$ cat config.mk
export PLATFORM = asap7
export DESIGN_NAME = alarm_multi_ctrl
export DESIGN_NICKNAME = d
export VERILOG_FILES = /design/src/rtl/alarm_pkg.sv /design/src/rtl/alarm_channel.sv /design/src/rtl/alarm_multi_ctrl.sv
export SDC_FILE = /design/constraint.sdc
export NUM_CORES = 1
export LEC_CHECK = 0
export ABC_AREA = 1
export BUFFER_PORTS_ARGS = -buffer_cell BUFx4_ASAP7_75t_R
export CORE_MARGIN = 1.2
export CORE_UTILIZATION = 56
export CORNER = WC
export CTS_CLUSTER_DIAMETER = 8
export CTS_CLUSTER_SIZE = 14
export DETAILED_ROUTE_END_ITERATION = 8
export PLACE_DENSITY = 0.79
export SETUP_SLACK_MARGIN = 20.0
export SLEW_MARGIN = 20
export SYNTH_ARGS = -nofsm -noshare
export SYNTH_HDL_FRONTEND = slang
export SYNTH_SLANG_ARGS = --single-unit
export TNS_END_PERCENT = 5
$ cat constraint.sdc
# times in ps, capacitances in fF
create_clock -name clk -period 430 [get_ports clk]
set_input_delay 21.5 -clock clk [delete_from_list [all_inputs] [get_ports clk]]
set_output_delay 21.5 -clock clk [all_outputs]
set_load 2 [all_outputs]
$ cat src/rtl/alarm_pkg.sv
// Shared types and constants for the multi-channel alarm controller.
package alarm_pkg;

  typedef enum logic [1:0] {
    ST_DISARMED,
    ST_ARMED,
    ST_RINGING,
    ST_SNOOZED
  } alarm_state_e;

  typedef logic [15:0] bcd_hhmm_t;
  typedef logic [23:0] bcd_hhmmss_t;

  localparam int unsigned SEC_PER_MIN = 60;

  // A channel matches only on the whole minute, i.e. when the seconds digits read 00.
  function automatic logic time_match(input bcd_hhmmss_t now, input bcd_hhmm_t alarm);
    return (now[23:8] == alarm) && (now[7:0] == 8'h00);
  endfunction

endpackage

$ cat src/rtl/alarm_channel.sv
// One alarm channel: stored hh:mm, four-state FSM, ring and snooze counters.
module alarm_channel
  import alarm_pkg::*;
#(
  parameter int RING_SEC   = 30,
  parameter int SNOOZE_MIN = 5
) (
  input  logic        clk,
  input  logic        rst_n_i,
  input  logic        sec_tick_i,
  input  bcd_hhmmss_t clock_time_i,
  input  logic        wr_en_i,
  input  bcd_hhmm_t   wr_time_i,
  input  logic        wr_arm_i,
  input  logic        ack_i,
  input  logic        snooze_i,
  output logic        ring_o,
  output logic        armed_o
);

  localparam int SNOOZE_TICKS = SNOOZE_MIN * SEC_PER_MIN;
  localparam int RW = $clog2(RING_SEC + 1);
  localparam int SW = $clog2(SNOOZE_TICKS + 1);
  localparam logic [RW-1:0] RING_LAST   = RW'(RING_SEC - 1);
  localparam logic [SW-1:0] SNOOZE_LAST = SW'(SNOOZE_TICKS - 1);

  alarm_state_e  state_q, state_d;
  bcd_hhmm_t     time_q, time_d;
  logic [RW-1:0] ring_cnt_q, ring_cnt_d;
  logic [SW-1:0] snz_cnt_q, snz_cnt_d;
  logic          ring_q, armed_q;

  always_comb begin
    state_d    = state_q;
    time_d     = time_q;
    ring_cnt_d = ring_cnt_q;
    snz_cnt_d  = snz_cnt_q;
    // A write wins over every other event this cycle, so a write that lands on the
    // matching tick cannot ring until the same time comes round again.
    if (wr_en_i) begin
      time_d     = wr_time_i;
      state_d    = wr_arm_i ? ST_ARMED : ST_DISARMED;
      ring_cnt_d = '0;
      snz_cnt_d  = '0;
    end else begin
      case (state_q)
        ST_ARMED: begin
          if (sec_tick_i && time_match(clock_time_i, time_q)) begin
            state_d    = ST_RINGING;
            ring_cnt_d = '0;
          end
        end
        ST_RINGING: begin
          if (ack_i) begin
            state_d = ST_ARMED;
          end else if (snooze_i) begin
            state_d   = ST_SNOOZED;
            snz_cnt_d = '0;
          end else if (sec_tick_i) begin
            if (ring_cnt_q == RING_LAST) state_d = ST_ARMED;
            else ring_cnt_d = ring_cnt_q + RW'(1);
          end
        end
        ST_SNOOZED: begin
          if (ack_i) begin
            state_d = ST_ARMED;
          end else if (sec_tick_i) begin
            if (snz_cnt_q == SNOOZE_LAST) begin
              state_d    = ST_RINGING;
              ring_cnt_d = '0;
            end else begin
              snz_cnt_d = snz_cnt_q + SW'(1);
            end
          end
        end
        default: ;
      endcase
    end
  end

  always_ff @(posedge clk) begin
    if (!rst_n_i) begin
      state_q    <= ST_DISARMED;
      time_q     <= '0;
      ring_cnt_q <= '0;
      snz_cnt_q  <= '0;
      ring_q     <= 1'b0;
      armed_q    <= 1'b0;
    end else begin
      state_q    <= state_d;
      time_q     <= time_d;
      ring_cnt_q <= ring_cnt_d;
      snz_cnt_q  <= snz_cnt_d;
      ring_q     <= (state_d == ST_RINGING);
      armed_q    <= (state_d != ST_DISARMED);
    end
  end

  assign ring_o  = ring_q;
  assign armed_o = armed_q;

endmodule

$ cat src/rtl/alarm_multi_ctrl.sv
// N_ALARM independent alarm channels sharing one clock time, with common ack/snooze.
module alarm_multi_ctrl
  import alarm_pkg::*;
#(
  parameter  int N_ALARM    = 4,
  parameter  int RING_SEC   = 30,
  parameter  int SNOOZE_MIN = 5,
  localparam int IDX_W      = (N_ALARM > 1) ? $clog2(N_ALARM) : 1
) (
  input  logic               clk,
  input  logic               rst_n,
  input  logic               sec_tick,
  input  logic [23:0]        clock_time,
  input  logic               wr_en,
  input  logic [IDX_W-1:0]   wr_idx,
  input  logic [15:0]        wr_time,
  input  logic               wr_arm,
  input  logic               ack,
  input  logic               snooze,
  output logic [N_ALARM-1:0] ring_vec,
  output logic               alarm_en,
  output logic [N_ALARM-1:0] armed_vec
);

  logic [N_ALARM-1:0] wr_sel;

  for (genvar i = 0; i < N_ALARM; i++) begin : g_ch
    assign wr_sel[i] = wr_en && (wr_idx == IDX_W'(i));

    alarm_channel #(
      .RING_SEC  (RING_SEC),
      .SNOOZE_MIN(SNOOZE_MIN)
    ) u_ch (
      .clk         (clk),
      .rst_n_i     (rst_n),
      .sec_tick_i  (sec_tick),
      .clock_time_i(clock_time),
      .wr_en_i     (wr_sel[i]),
      .wr_time_i   (wr_time),
      .wr_arm_i    (wr_arm),
      .ack_i       (ack),
      .snooze_i    (snooze),
      .ring_o      (ring_vec[i]),
      .armed_o     (armed_vec[i])
    );
  end

  // Built from registered ring flags, so it changes on the same edge as ring_vec.
  assign alarm_en = |ring_vec;

endmodule
==> run metrics, run 1 <==
run status complete, no violations; Clock Skews 9.09 ps; clock buffer depth 2; CP Depth 10; Port Buffer Count 57; Post-synth ARST share 0%; crit path max-delay cell type DFFHQNx1; CP required 532 ps; CP delay by family, top compound AO/OA/AOI/OAI gates; die width 18.0 um; largest net degree at the start of global routing 36; die area 325 um^2; sw frac 25.8%; CP max FO 5; most common cell after layout, fill and taps aside INVx1; Avg Inst Size Synth 0.117 um^2; final worst-path cycle share 95.8%; number of global-route vias before repair 8,880; YS warnings 1; post-DR wirelength/cell 1.90 um; grt M4 use 2.34%; switching power 0.000195 W; share of cells above drive strength 1 26.6%; Sequential Power Share 41.6%; Hold Fails Final Rpt 0; Clk pin slew, worst setup/hold paths 25 ps; clk sinks 136; Setup crit end kind flop; crit path buf inv count 3; clock power share 43.3%; # diodes 0; Slew HR 38.2%; final number of setup-violating endpoints 0; initial drt markers 109; CTS H-Tree Depth 4; area of the multi-input gates 83.2 um^2; Die Height 18.0 um; Clk Latency, worst-skew pair 125 ps; CP max stage delay 105 ps; placed cell area 144 um^2; M3 Usage GRT 21.3%; worst hold stages 5; Post-Syn Area 137 um^2; startpoint types flop; first-pass GRT wire length 4.24 mm; #FFs+latches synth 136; Root Driver BUFx4; GRT Max-Usage Layer M2; hpwl dp 2.01 mm; io pins 58; Routed Antenna Nets 0; sequential share of the synthesized area 29.0%; Post-CTS Resized 0; Fillers 1,233; crit-path cells INVx3, NOR2x2, NOR2x2, OA21x2, INVx2, AOI21x1, BUFx2, AOI21x1, NOR2x1, OA21x2; max cap viols 0; core area 239 um^2; syn_nets 1,222; Worst EP arrival 514 ps; Post-route DRC 0; CTS tree done; Layout area overhead 11.4%; Total GRT Usage 10.0%; Peak Freq 2.43 GHz; post-layout min period 412 ps; GR Util M2 23.3%; Worst-Margin Slew 198 ps; final max-slew violation count 0; Initial Util 57.2%; vias per inst 6.86; Final Wtd Congestion 0.573; PwrDens 4970 nW/um^2; Pint 0.000560 W; most frequent cells in the layout INVx1 (174), NOR2x1 (144), NAND2x1 (142); Setup CP Type reg2reg; leakage 1840 nW; FF-to-FF path depth 10; Logic pwr share 15.1%; # nets final 1,314; WL final 2.65 mm; Vias 9,549; Total Negative Setup Slacks 0 ps; cell count after synthesis 1,173; unique cell type count in the Yosys netlist 37; RSZ-0062 raised after global routing true; Hold/Removal Path Class in2reg; Top FF cell, synth DFFHQNx1; design area 152 um^2; GRT overflow 0; DRT Pass-1 Iters 3; Seq. cell area 39.7 um^2; Rows 57; Peak supply drop 3.27 mV; TritonCTS buffer count 17
[layout make-up]
cell class,instances,area share (%)
Multi-Input combinational cell,782,54.6
Sequential cell,136,26.0
Timing Repair Buffer,138,7.78
Inverter,190,5.70
Clock buffer,26,3.45
Tap cell,114,2.18
Clock inverter,5,0.325
[state kept, by name (all words and copies together) (netlist names)]
register              count
g_ch.u_ch.armed_o         4
g_ch.u_ch.ring_o          4
g_ch.u_ch.ring_cnt_q     20
g_ch.u_ch.snz_cnt_q      36
g_ch.u_ch.time_q         64
g_ch.u_ch.state_q         8
[cell families (layout without fill, tap and decap cells)]
family | after synthesis | count (layout) | synth area share [%]
flip-flops | 136 | 136 | 29.0
AO/OA/AOI/OAI | 321 | 321 | 26.2
XOR/XNOR | 41 | 41 | 4.80
AND/OR/NAND/NOR | 420 | 420 | 29.8
buffers and inverters | 255 | 359 | 10.3
[worst paths after layout]
path                                              start                        end  slack (ps)
worst max-delay path            g_ch[2].u_ch.state_q[0]  g_ch[2].u_ch.snz_cnt_q[5]          18
worst min register to register  g_ch[0].u_ch.time_q[15]    g_ch[0].u_ch.time_q[15]          81
worst max register to register  g_ch[2].u_ch.state_q[0]  g_ch[2].u_ch.snz_cnt_q[5]          18
worst min-delay path                         wr_time[5]     g_ch[1].u_ch.time_q[5]           5
[synthesized netlist by cell type (all sizes together) (8+ instances only)]
cell type  number  area share, %
AO21           69            4.4
NAND3          33            4.0
XOR2           34            4.0
OA21           46            3.4
BUF            65            3.9
AOI21         103            8.8
NAND2         147            9.6
NOR2          149            9.7
AOI22          12            1.3
AND2           30            1.9
AND3           22            1.4
NOR3           11            1.3
OA211          17            1.4
INV           190            6.3
OR2             8           0.51
OAI21          59            5.0
DFFHQN        136             29
OR3            10           0.64
[power by group through the flow]
stage	logic (W)	clock network, W	registers [W]
after floorplan	0.0000918	0	0.000324
after global placement	0.000109	0	0.000325
after CTS	0.000113	0.000328	0.000315
after detailed placement	0.000110	0	0.000325
final	0.000114	0.000328	0.000315
after global routing	0.000119	0.000338	0.000316
[routing by layer]
layer / vias to the layer above / share of wire (%) / routed length [um]
M1: 3918 / - / -
M2: 5142 / 38 / 1010
M3: 452 / 51 / 1350
M4: 37 / 9.1 / 240
M5: 0 / 1.5 / 39
M6: 0 / 0 / 0
M7: - / 0 / 0
[tightest hold or removal path: cells and delay by family]
| kind | cells | cell delay (ps) |
|---|---|---|
| buffers and inverters | 3 | 83 |
| AOI/OAI and AO/OA | 2 | 46 |
[repair_timing]
action | in CTS | in global routing
pin swaps | 2 | 2
hold buffers | 28 | 0
setup buffers | 6 | 1
endpoints found under the setup margin | 3 | 28
endpoints found under the hold margin | 56 | 0
[metrics by stage]
stage          utilization [%]  setup slack (ps)  std cells  power, W  hold slack, ps
5_1_grt                   63.7              4.22       1391  0.000773          0.0952
4_1_cts                   63.6              17.6       1390  0.000757           0.585
2_1_floorplan                -              10.8       1173  0.000415            38.6
3_5_place_dp              60.2              14.0       1325  0.000435            77.8
3_3_place_gp              60.2              21.3       1325  0.000434            77.6
6_report                  63.7              18.0       1391  0.000757            5.06
Power figures use the tool's default switching activity.
==> inputs of run 2 (changes only) <==
--- a/config.mk
+++ b/config.mk
@@ -18,5 +18,7 @@
 export SLEW_MARGIN = 20
 export SYNTH_ARGS = -nofsm -noshare
 export SYNTH_HDL_FRONTEND = slang
+export SYNTH_HIERARCHICAL = 1
+export SYNTH_MINIMUM_KEEP_SIZE = 0
 export SYNTH_SLANG_ARGS = --single-unit
 export TNS_END_PERCENT = 5
==> run 2 against run 1 <==
  * Non-clock buffer count unchanged
  * Critical path depth down 2
  * Core utilization grew 0.31 points
  * Area after synthesis up 2.0%
  * Hold slack got worse by 1.5 ps
  * Cell count shrank 2.2%
  * Combinational power rose by 18%
  * Sequential share of layout area decreased by 0.39 points
  * Via count fell by 2.4%
  * Critical endpoint is now g_ch[0].u_ch/ring_cnt_q[4]
  * Largest power group is now registers
  * Highest routed layer unchanged
==> run metrics, run 2 <==
M3 wire length 1.24 mm (was 1.35 mm); Setup CP Type reg2reg (unchanged); Post-synth ARST share 0% (unchanged); GRT overflow 0 (unchanged); leakage 1900 nW (was 1840 nW); Routed Antenna Nets 0 (unchanged); max cap viols 0 (unchanged); Fillers 1,253 (was 1,233); Top reg by flops g_ch.u_ch/time_q (was g_ch.u_ch.time_q); Rows 57 (unchanged); # nets final 1,283 (was 1,314); Setup crit end kind flop (unchanged); most common cell after layout, fill and taps aside NAND2x1 (was INVx1); largest net degree at the start of global routing 31 (was 36); count leader, synth NAND2x1 (was INVx1); Vias 9,316 (was 9,549); hpwl dp 1.91 mm (was 2.01 mm); commonest cells in the synthesized netlist NAND2x1 (171), DFFHQNx1 (136), NOR2x1 (134) (was INVx1 (175), NOR2x1 (144), NAND2x1 (142)); YS warnings 36 (was 1); worst r2r dst g_ch[0].u_ch/ring_cnt_q[4] (was g_ch[2].u_ch.snz_cnt_q[5]); post-DR wirelength/cell 1.84 um (was 1.90 um); Slew HR 35.3% (was 38.2%); CTS H-Tree Depth 4 (unchanged); Clk Latency, worst-skew pair 125 ps (about the same); DRT Pass-1 Iters 4 (was 3); vias per inst 6.84 (was 6.86); Hold/Removal Path Class in2reg (unchanged); Port Buffer Count 57 (unchanged); top post-synthesis cells by area DFFHQNx1 (28%), NAND2x1 (11%), NOR2x1 (8.4%), XOR2x2 (5.4%), OA211x2 (5.1%) (was DFFHQNx1 (29%), NOR2x1 (9.2%), NAND2x1 (9.1%), AOI21x1 (8.8%), INVx1 (5.6%)); TritonCTS buffer count 17 (unchanged); WL final 2.50 mm (was 2.65 mm); # diodes 0 (unchanged); Post-Syn Area 140 um^2 (was 137 um^2); Worst-Margin Slew 207 ps (was 198 ps); Final Wtd Congestion 0.543 (was 0.573); Hold Fails Final Rpt 0 (unchanged); sequential share of the synthesized area 28.4% (was 29.0%); clk sinks 136 (unchanged); core area 242 um^2 (was 239 um^2); Post-route DRC 0 (unchanged); Min-Delay Endpoint g_ch[1].u_ch/state_q[0] (was g_ch[1].u_ch.time_q[5]); Root Driver BUFx4 (unchanged); io pins 58 (unchanged); final max-slew violation count 0 (unchanged); crit path buf inv count 2 (was 3); Total Negative Setup Slacks 0 ps (unchanged); number of global-route vias before repair 8,599 (was 8,880); RSZ-0062 raised after global routing true (unchanged); CP max stage delay 105 ps (about the same); first-pass GRT wire length 4.04 mm (was 4.24 mm); final worst-path cycle share 96.0% (was 95.8%); crit path max-delay cell type DFFHQNx1 (unchanged); final number of setup-violating endpoints 0 (unchanged); CP delay by family, top simple AND/OR/NAND/NOR gates (was compound AO/OA/AOI/OAI gates); most frequent cells in the layout NAND2x1 (170), DFFHQNx1 (136), NOR2x1 (134) (was INVx1 (174), NOR2x1 (144), NAND2x1 (142)); top-area cell type share of the netlist area 28.4% (was 29.0%); die width 18.2 um (was 18.0 um); placed cells 1,285 (was 1,325); Peak supply drop 2.50 mV (was 3.27 mV); post-layout min period 413 ps (was 412 ps); syn_nets 1,203 (was 1,222); Initial Util 57.7% (was 57.2%); Total GRT Usage 9.39% (was 10.0%); FF-to-FF path depth 8 (was 10); clock buffer depth 2 (unchanged); Peak Freq 2.42 GHz (was 2.43 GHz); share of cells above drive strength 1 35.7% (was 26.6%); Clk pin slew, worst setup/hold paths 24 ps (was 25 ps); CP required 531 ps (was 532 ps); CTS tree done (unchanged); #FFs+latches synth 136 (unchanged); Avg Inst Size Synth 0.121 um^2 (was 0.117 um^2); Layout area overhead 10.9% (was 11.4%); Worst EP arrival 514 ps (about the same); PwrDens 4810 nW/um^2 (was 4970 nW/um^2); die area 331 um^2 (was 325 um^2); Layout Cells excl Fill 1,361 (was 1,391); crit-path cells NOR2x2, BUFx3, INVx1, AOI21x1, NOR3x1, NAND3x1, OAI21x1, NOR2x1 (was INVx3, NOR2x2, NOR2x2, OA21x2, INVx2, AOI21x1, BUFx2, AOI21x1, NOR2x1, OA21x2); Die Height 18.2 um (was 18.0 um); CP max FO 5 (unchanged); M4 Routed Length 202 um (was 240 um); Hold Startpoint sec_tick (was wr_time[5]); origin of the critical flop-to-flop path g_ch[0].u_ch/state_q[1] (was g_ch[2].u_ch.state_q[0]); max reg flops 64 (unchanged); startpoint types flop (unchanged); top cell type by total area after synthesis DFFHQNx1 (unchanged); r2r setup slk 17 ps (was 18 ps); unique cell type count in the Yosys netlist 38 (was 37); worst hold stages 5 (unchanged); cell count after synthesis 1,154 (was 1,173); initial drt markers 122 (was 109); Clock Skews 8.70 ps (was 9.09 ps); WL M2 1.01 mm (about the same); Top FF cell, synth DFFHQNx1 (unchanged); biggest registers after layout g_ch.u_ch/time_q x64, g_ch.u_ch/snz_cnt_q x36, g_ch.u_ch/ring_cnt_q x20 (was g_ch.u_ch.time_q x64, g_ch.u_ch.snz_cnt_q x36, g_ch.u_ch.ring_cnt_q x20); run status complete, no violations (unchanged)
==> run 2: cell count changes after synthesis, moves of 8 or more <==
cell     change
NAND2x1     +29
INVx1       -47
NOR2x2      +14
NOR2x1      -10
AOI21x1     -47
AND2x2      +14
AOI22x1      -8
BUFx2       +27
XOR2x2      +13
OA211x2     +44
NAND3x1      +9
OA21x2      -14
BUFx3       -10
AO21x1      -46
==> run 2: worst reg2reg max path, stage delays in order (launching register included) <==
cell and delay [ps]:
DFFHQNx1 105, NOR2x2 24, BUFx3 42, INVx1 27, AOI21x1 36, NOR3x1 48, NAND3x1 64, OAI21x1 28
NOR2x1 18
==> run 2: cells by family (layout without fill, tap and decap cells) <==
kind of cell | after synthesis | count (layout) | share of synthesized area (%)
XOR/XNOR | 55 | 55 | 6.32
AND/OR/NAND/NOR | 492 | 493 | 35.9
buffers and inverters | 225 | 317 | 9.27
AO/OA/AOI/OAI | 246 | 246 | 20.1
flip-flops | 136 | 136 | 28.4
==> run 2: layer usage <==
metal	GRT usage, %	share of wire, %
M2	22.2	40
M3	19.1	50
M4	2.24	8.1
M5	2.02	1.9
M6	0	0
M7	0	0
==> run 2: cell type report <==
cell class	count	area [um^2]	area share, %
Sequential cell	136	39.7	25.6
Timing Repair Buffer	138	12.1	7.84
Tap cell	114	3.32	2.15
Clock inverter	14	2.01	1.30
Multi-Input combinational cell	794	87.2	56.3
Clock buffer	18	3.57	2.31
Inverter	147	6.88	4.45
==> run 2: repair_timing <==
action,in CTS,in global routing
hold endpoints to repair,76,0
hold buffers,36,0
setup buffers,3,4
resized for setup,1,5
cloned,0,1
endpoints found under the setup margin,24,30
pin swaps,1,5
==> run 2: through the flow <==
step | hold slack [ps] | power, W | area [um^2] | util, % | setup WS [ps]
final | 3.55 | 0.000744 | 155 | 64.0 | 17.1
after floorplan | 29.3 | 0.000432 | 140 | - | -6.23
after global routing | 1.26 | 0.000763 | 155 | 64.0 | 2.19
after detailed placement | 78.7 | 0.000459 | 146 | 60.2 | -10.3
after CTS | 0.744 | 0.000744 | 154 | 63.7 | 8.75
after global placement | 79.0 | 0.000458 | 146 | 60.2 | -4.41
==> run 2: worst max path at each step <==
stage	startpoint	to	slack, ps	cells after the start
floorplan	g_ch[0].u_ch/state_q[0]	g_ch[0].u_ch/snz_cnt_q[3]	-6	9
global route	g_ch[3].u_ch/ring_cnt_q[0]	g_ch[3].u_ch/ring_cnt_q[1]	2	10
finish	g_ch[0].u_ch/state_q[1]	g_ch[0].u_ch/ring_cnt_q[4]	17	8
detailed placement	g_ch[3].u_ch/state_q[0]	g_ch[3].u_ch/snz_cnt_q[3]	-10	7
global placement	g_ch[3].u_ch/state_q[0]	g_ch[3].u_ch/snz_cnt_q[3]	-4	7
CTS	g_ch[0].u_ch/state_q[1]	g_ch[0].u_ch/ring_cnt_q[4]	9	8
==> run 2: report_power, final <==
| group | switching (W) | internal, W | leakage, nW | total [W] |
|---|---|---|---|---|
| clock network | 0.000136 | 0.000152 | 97.1 | 0.000288 |
| logic | 0.0000703 | 0.0000632 | 1450 | 0.000135 |
| registers | 0.0000104 | 0.000310 | 353 | 0.000321 |
| total | 0.000217 | 0.000525 | 1900 | 0.000744 |
==> inputs of run 3 (changes only) <==
--- a/config.mk
+++ b/config.mk
@@ -7,12 +7,12 @@
 export LEC_CHECK = 0
 export ABC_AREA = 1
 export BUFFER_PORTS_ARGS = -buffer_cell BUFx4_ASAP7_75t_R
-export CORE_MARGIN = 1.2
 export CORE_UTILIZATION = 56
 export CORNER = WC
 export CTS_CLUSTER_DIAMETER = 8
 export CTS_CLUSTER_SIZE = 14
 export DETAILED_ROUTE_END_ITERATION = 8
+export HOLD_SLACK_MARGIN = 3.0
 export PLACE_DENSITY = 0.79
 export SETUP_SLACK_MARGIN = 20.0
 export SLEW_MARGIN = 20
==> constraint.sdc (replaced) <==
# times in ps, capacitances in fF
create_clock -name clk -period 430 [get_ports clk]
set_input_delay 21.5 -clock clk [delete_from_list [all_inputs] [get_ports clk]]
set_output_delay 21.5 -clock clk [all_outputs]
set_load 10 [all_outputs]
==> run 3 against run 2 <==
  * Die area down 4.3%
  * First-iteration DRC count up 36%
  * Total power up 5.9%
  * Combinational power up 3%
  * Sequential power about the same
  * Via count down 0.35%
  * Register-to-register slack worse by 4 ps
  * Sequential cell count unchanged
  * Non-clock buffer count up 17
  * Critical path depth unchanged
  * Fmax down 0.85%
  * Core utilization up 0.29 points
  * Critical path type unchanged
  * Highest routed layer unchanged
==> run metrics, run 3 (synthesis results as in run 2) <==
Seq. cell area 39.7 um^2 (unchanged); CP required 533 ps (was 531 ps); share of cells above drive strength 1 36.6% (was 35.7%); Post-route DRC 0 (unchanged); post-layout min period 416 ps (was 413 ps); Total Negative Setup Slacks 0 ps (unchanged); area of the multi-input gates 87.1 um^2 (was 87.2 um^2); max reg flops 64 (unchanged); run status complete, no violations (unchanged); Port Buffer Count 57 (unchanged); Hold/Removal Path Class in2reg (unchanged); Final Wtd Congestion 0.581 (was 0.543); Initial Util 56.7% (was 57.7%); TritonCTS buffer count 17 (unchanged); Slew HR 37.2% (was 35.3%); most common cell after layout, fill and taps aside NAND2x1 (unchanged); CP max FO 7 (was 5); Hold WS 10.8 ps (was 3.55 ps); final max-slew violation count 0 (unchanged); leakage 1940 nW (was 1900 nW); clk sinks 136 (unchanged); Fillers 1,213 (was 1,253); Vias 9,283 (was 9,316); Clk pin slew, worst setup/hold paths 30 ps (was 24 ps); Die Height 17.8 um (was 18.2 um); clock buffer depth 2 (unchanged); CTS H-Tree Depth 4 (unchanged); Clk Latency, worst-skew pair 128 ps (was 125 ps); max cap viols 0 (unchanged); Hold Fails Final Rpt 0 (unchanged); Worst EP arrival 519 ps (was 514 ps); final number of setup-violating endpoints 0 (unchanged); die width 17.8 um (was 18.2 um); Peak supply drop 4.60 mV (was 2.50 mV); design area 158 um^2 (was 155 um^2); hpwl dp 1.86 mm (was 1.91 mm); DRT Pass-1 Iters 4 (unchanged); Total GRT Usage 9.71% (was 9.39%); biggest registers after layout g_ch.u_ch/time_q x64, g_ch.u_ch/snz_cnt_q x36, g_ch.u_ch/ring_cnt_q x20 (unchanged); CTS tree done (unchanged); # diodes 0 (unchanged); Top reg by flops g_ch.u_ch/time_q (unchanged); io pins 58 (unchanged); post-DR wirelength/cell 1.81 um (was 1.84 um); most frequent cells in the layout NAND2x1 (170), DFFHQNx1 (136), NOR2x1 (133) (was NAND2x1 (170), DFFHQNx1 (136), NOR2x1 (134)); Peak Freq 2.40 GHz (was 2.42 GHz); initial drt markers 166 (was 122); PwrDens 4980 nW/um^2 (was 4810 nW/um^2); die area 316 um^2 (was 331 um^2); number of global-route vias before repair 8,605 (was 8,599); Core Util, Final 64.3% (was 64.0%); Setup crit end kind flop (unchanged); placed cell area 146 um^2 (about the same); Setup CP Type reg2reg (unchanged); RSZ-0062 raised after global routing true (unchanged); # nets final 1,299 (was 1,283); Worst-Margin Slew 201 ps (was 207 ps); Power Total 0.000788 W (was 0.000744 W); Root Driver BUFx4 (unchanged); core area 246 um^2 (was 242 um^2); final worst-path cycle share 96.8% (was 96.0%); largest net degree at the start of global routing 58 (was 31); Layout area overhead 13.3% (was 10.9%); first-pass GRT wire length 4.08 mm (was 4.04 mm); vias per inst 6.73 (was 6.84); Rows 58 (was 57); WL final 2.50 mm (about the same); Routed Antenna Nets 0 (unchanged); startpoint types flop (unchanged); Clock Skews 11.3 ps (was 8.70 ps); GRT overflow 0 (unchanged)
## run 3: changes by cell type in the layout (fill, tap and decap cells not counted), sizes merged
| cell | change |
|---|---|
| BUF | +17 |
| CKINVDC | +8 |
| INV | -8 |
| NAND3 | -1 |
## run 3: timing repair
| action | 4_1_cts | 5_1_grt |
|---|---|---|
| pin swaps | 0 | 2 |
| gates resized for setup | 1 | 4 |
| hold buffers | 44 | 3 |
| hold endpoints to repair | 77 | 4 |
| setup endpoints to repair | 17 | 29 |
| setup buffers | 6 | 3 |
## run 3: worst paths after layout
path                                                start                         to  slack, ps  cells past startpoint
worst max-delay path              g_ch[3].u_ch/state_q[1]  g_ch[3].u_ch/snz_cnt_q[1]         14                      8
worst max register to register    g_ch[3].u_ch/state_q[1]  g_ch[3].u_ch/snz_cnt_q[1]         14                      8
worst min register to register  g_ch[3].u_ch/snz_cnt_q[4]  g_ch[3].u_ch/snz_cnt_q[4]         79                      1
worst min-delay path                          wr_time[12]    g_ch[1].u_ch/time_q[12]         11                      4
## run 3: worst max-delay path: stages (launching register included)
cell and delay (ps):
DFFHQNx1 111, NOR2x2 44, NAND2x2 23, OAI21x1 31, NOR2x2 24, OAI21x1 48
BUFx2 53, OAI21x1 18, AND3x2 41
## run 3: cell type report
type | count | share of cell area, %
multi-input cells | 793 | 55.1
flip-flops and latches | 136 | 25.1
repair buffers | 155 | 8.49
inverters | 147 | 4.34
clock inverters | 14 | 2.52
clock buffers | 18 | 2.40
well taps | 116 | 2.14
## run 3: routing by layer
metal	GRT usage (%)	vias up	wire, um
M1	-	3863	-
M2	23.0	4957	994
M3	19.5	413	1240
M4	2.66	50	208
M5	2.25	0	54
M6	0	0	0
M7	0	-	0
## run 3: power breakdown
group | leakage [nW] | total [W] | internal (W) | switching (W)
registers | 353 | 0.000321 | 0.000310 | 0.0000105
logic | 1470 | 0.000139 | 0.0000643 | 0.0000738
clock network | 115 | 0.000327 | 0.000171 | 0.000157
## run 3: per-stage QoR
step,instances,setup WS (ps)
CTS,1373,12.4
detailed placement,1291,0.818
finish,1379,13.6
global route,1379,1.91
floorplan,1154,-6.23
global placement,1291,11.5
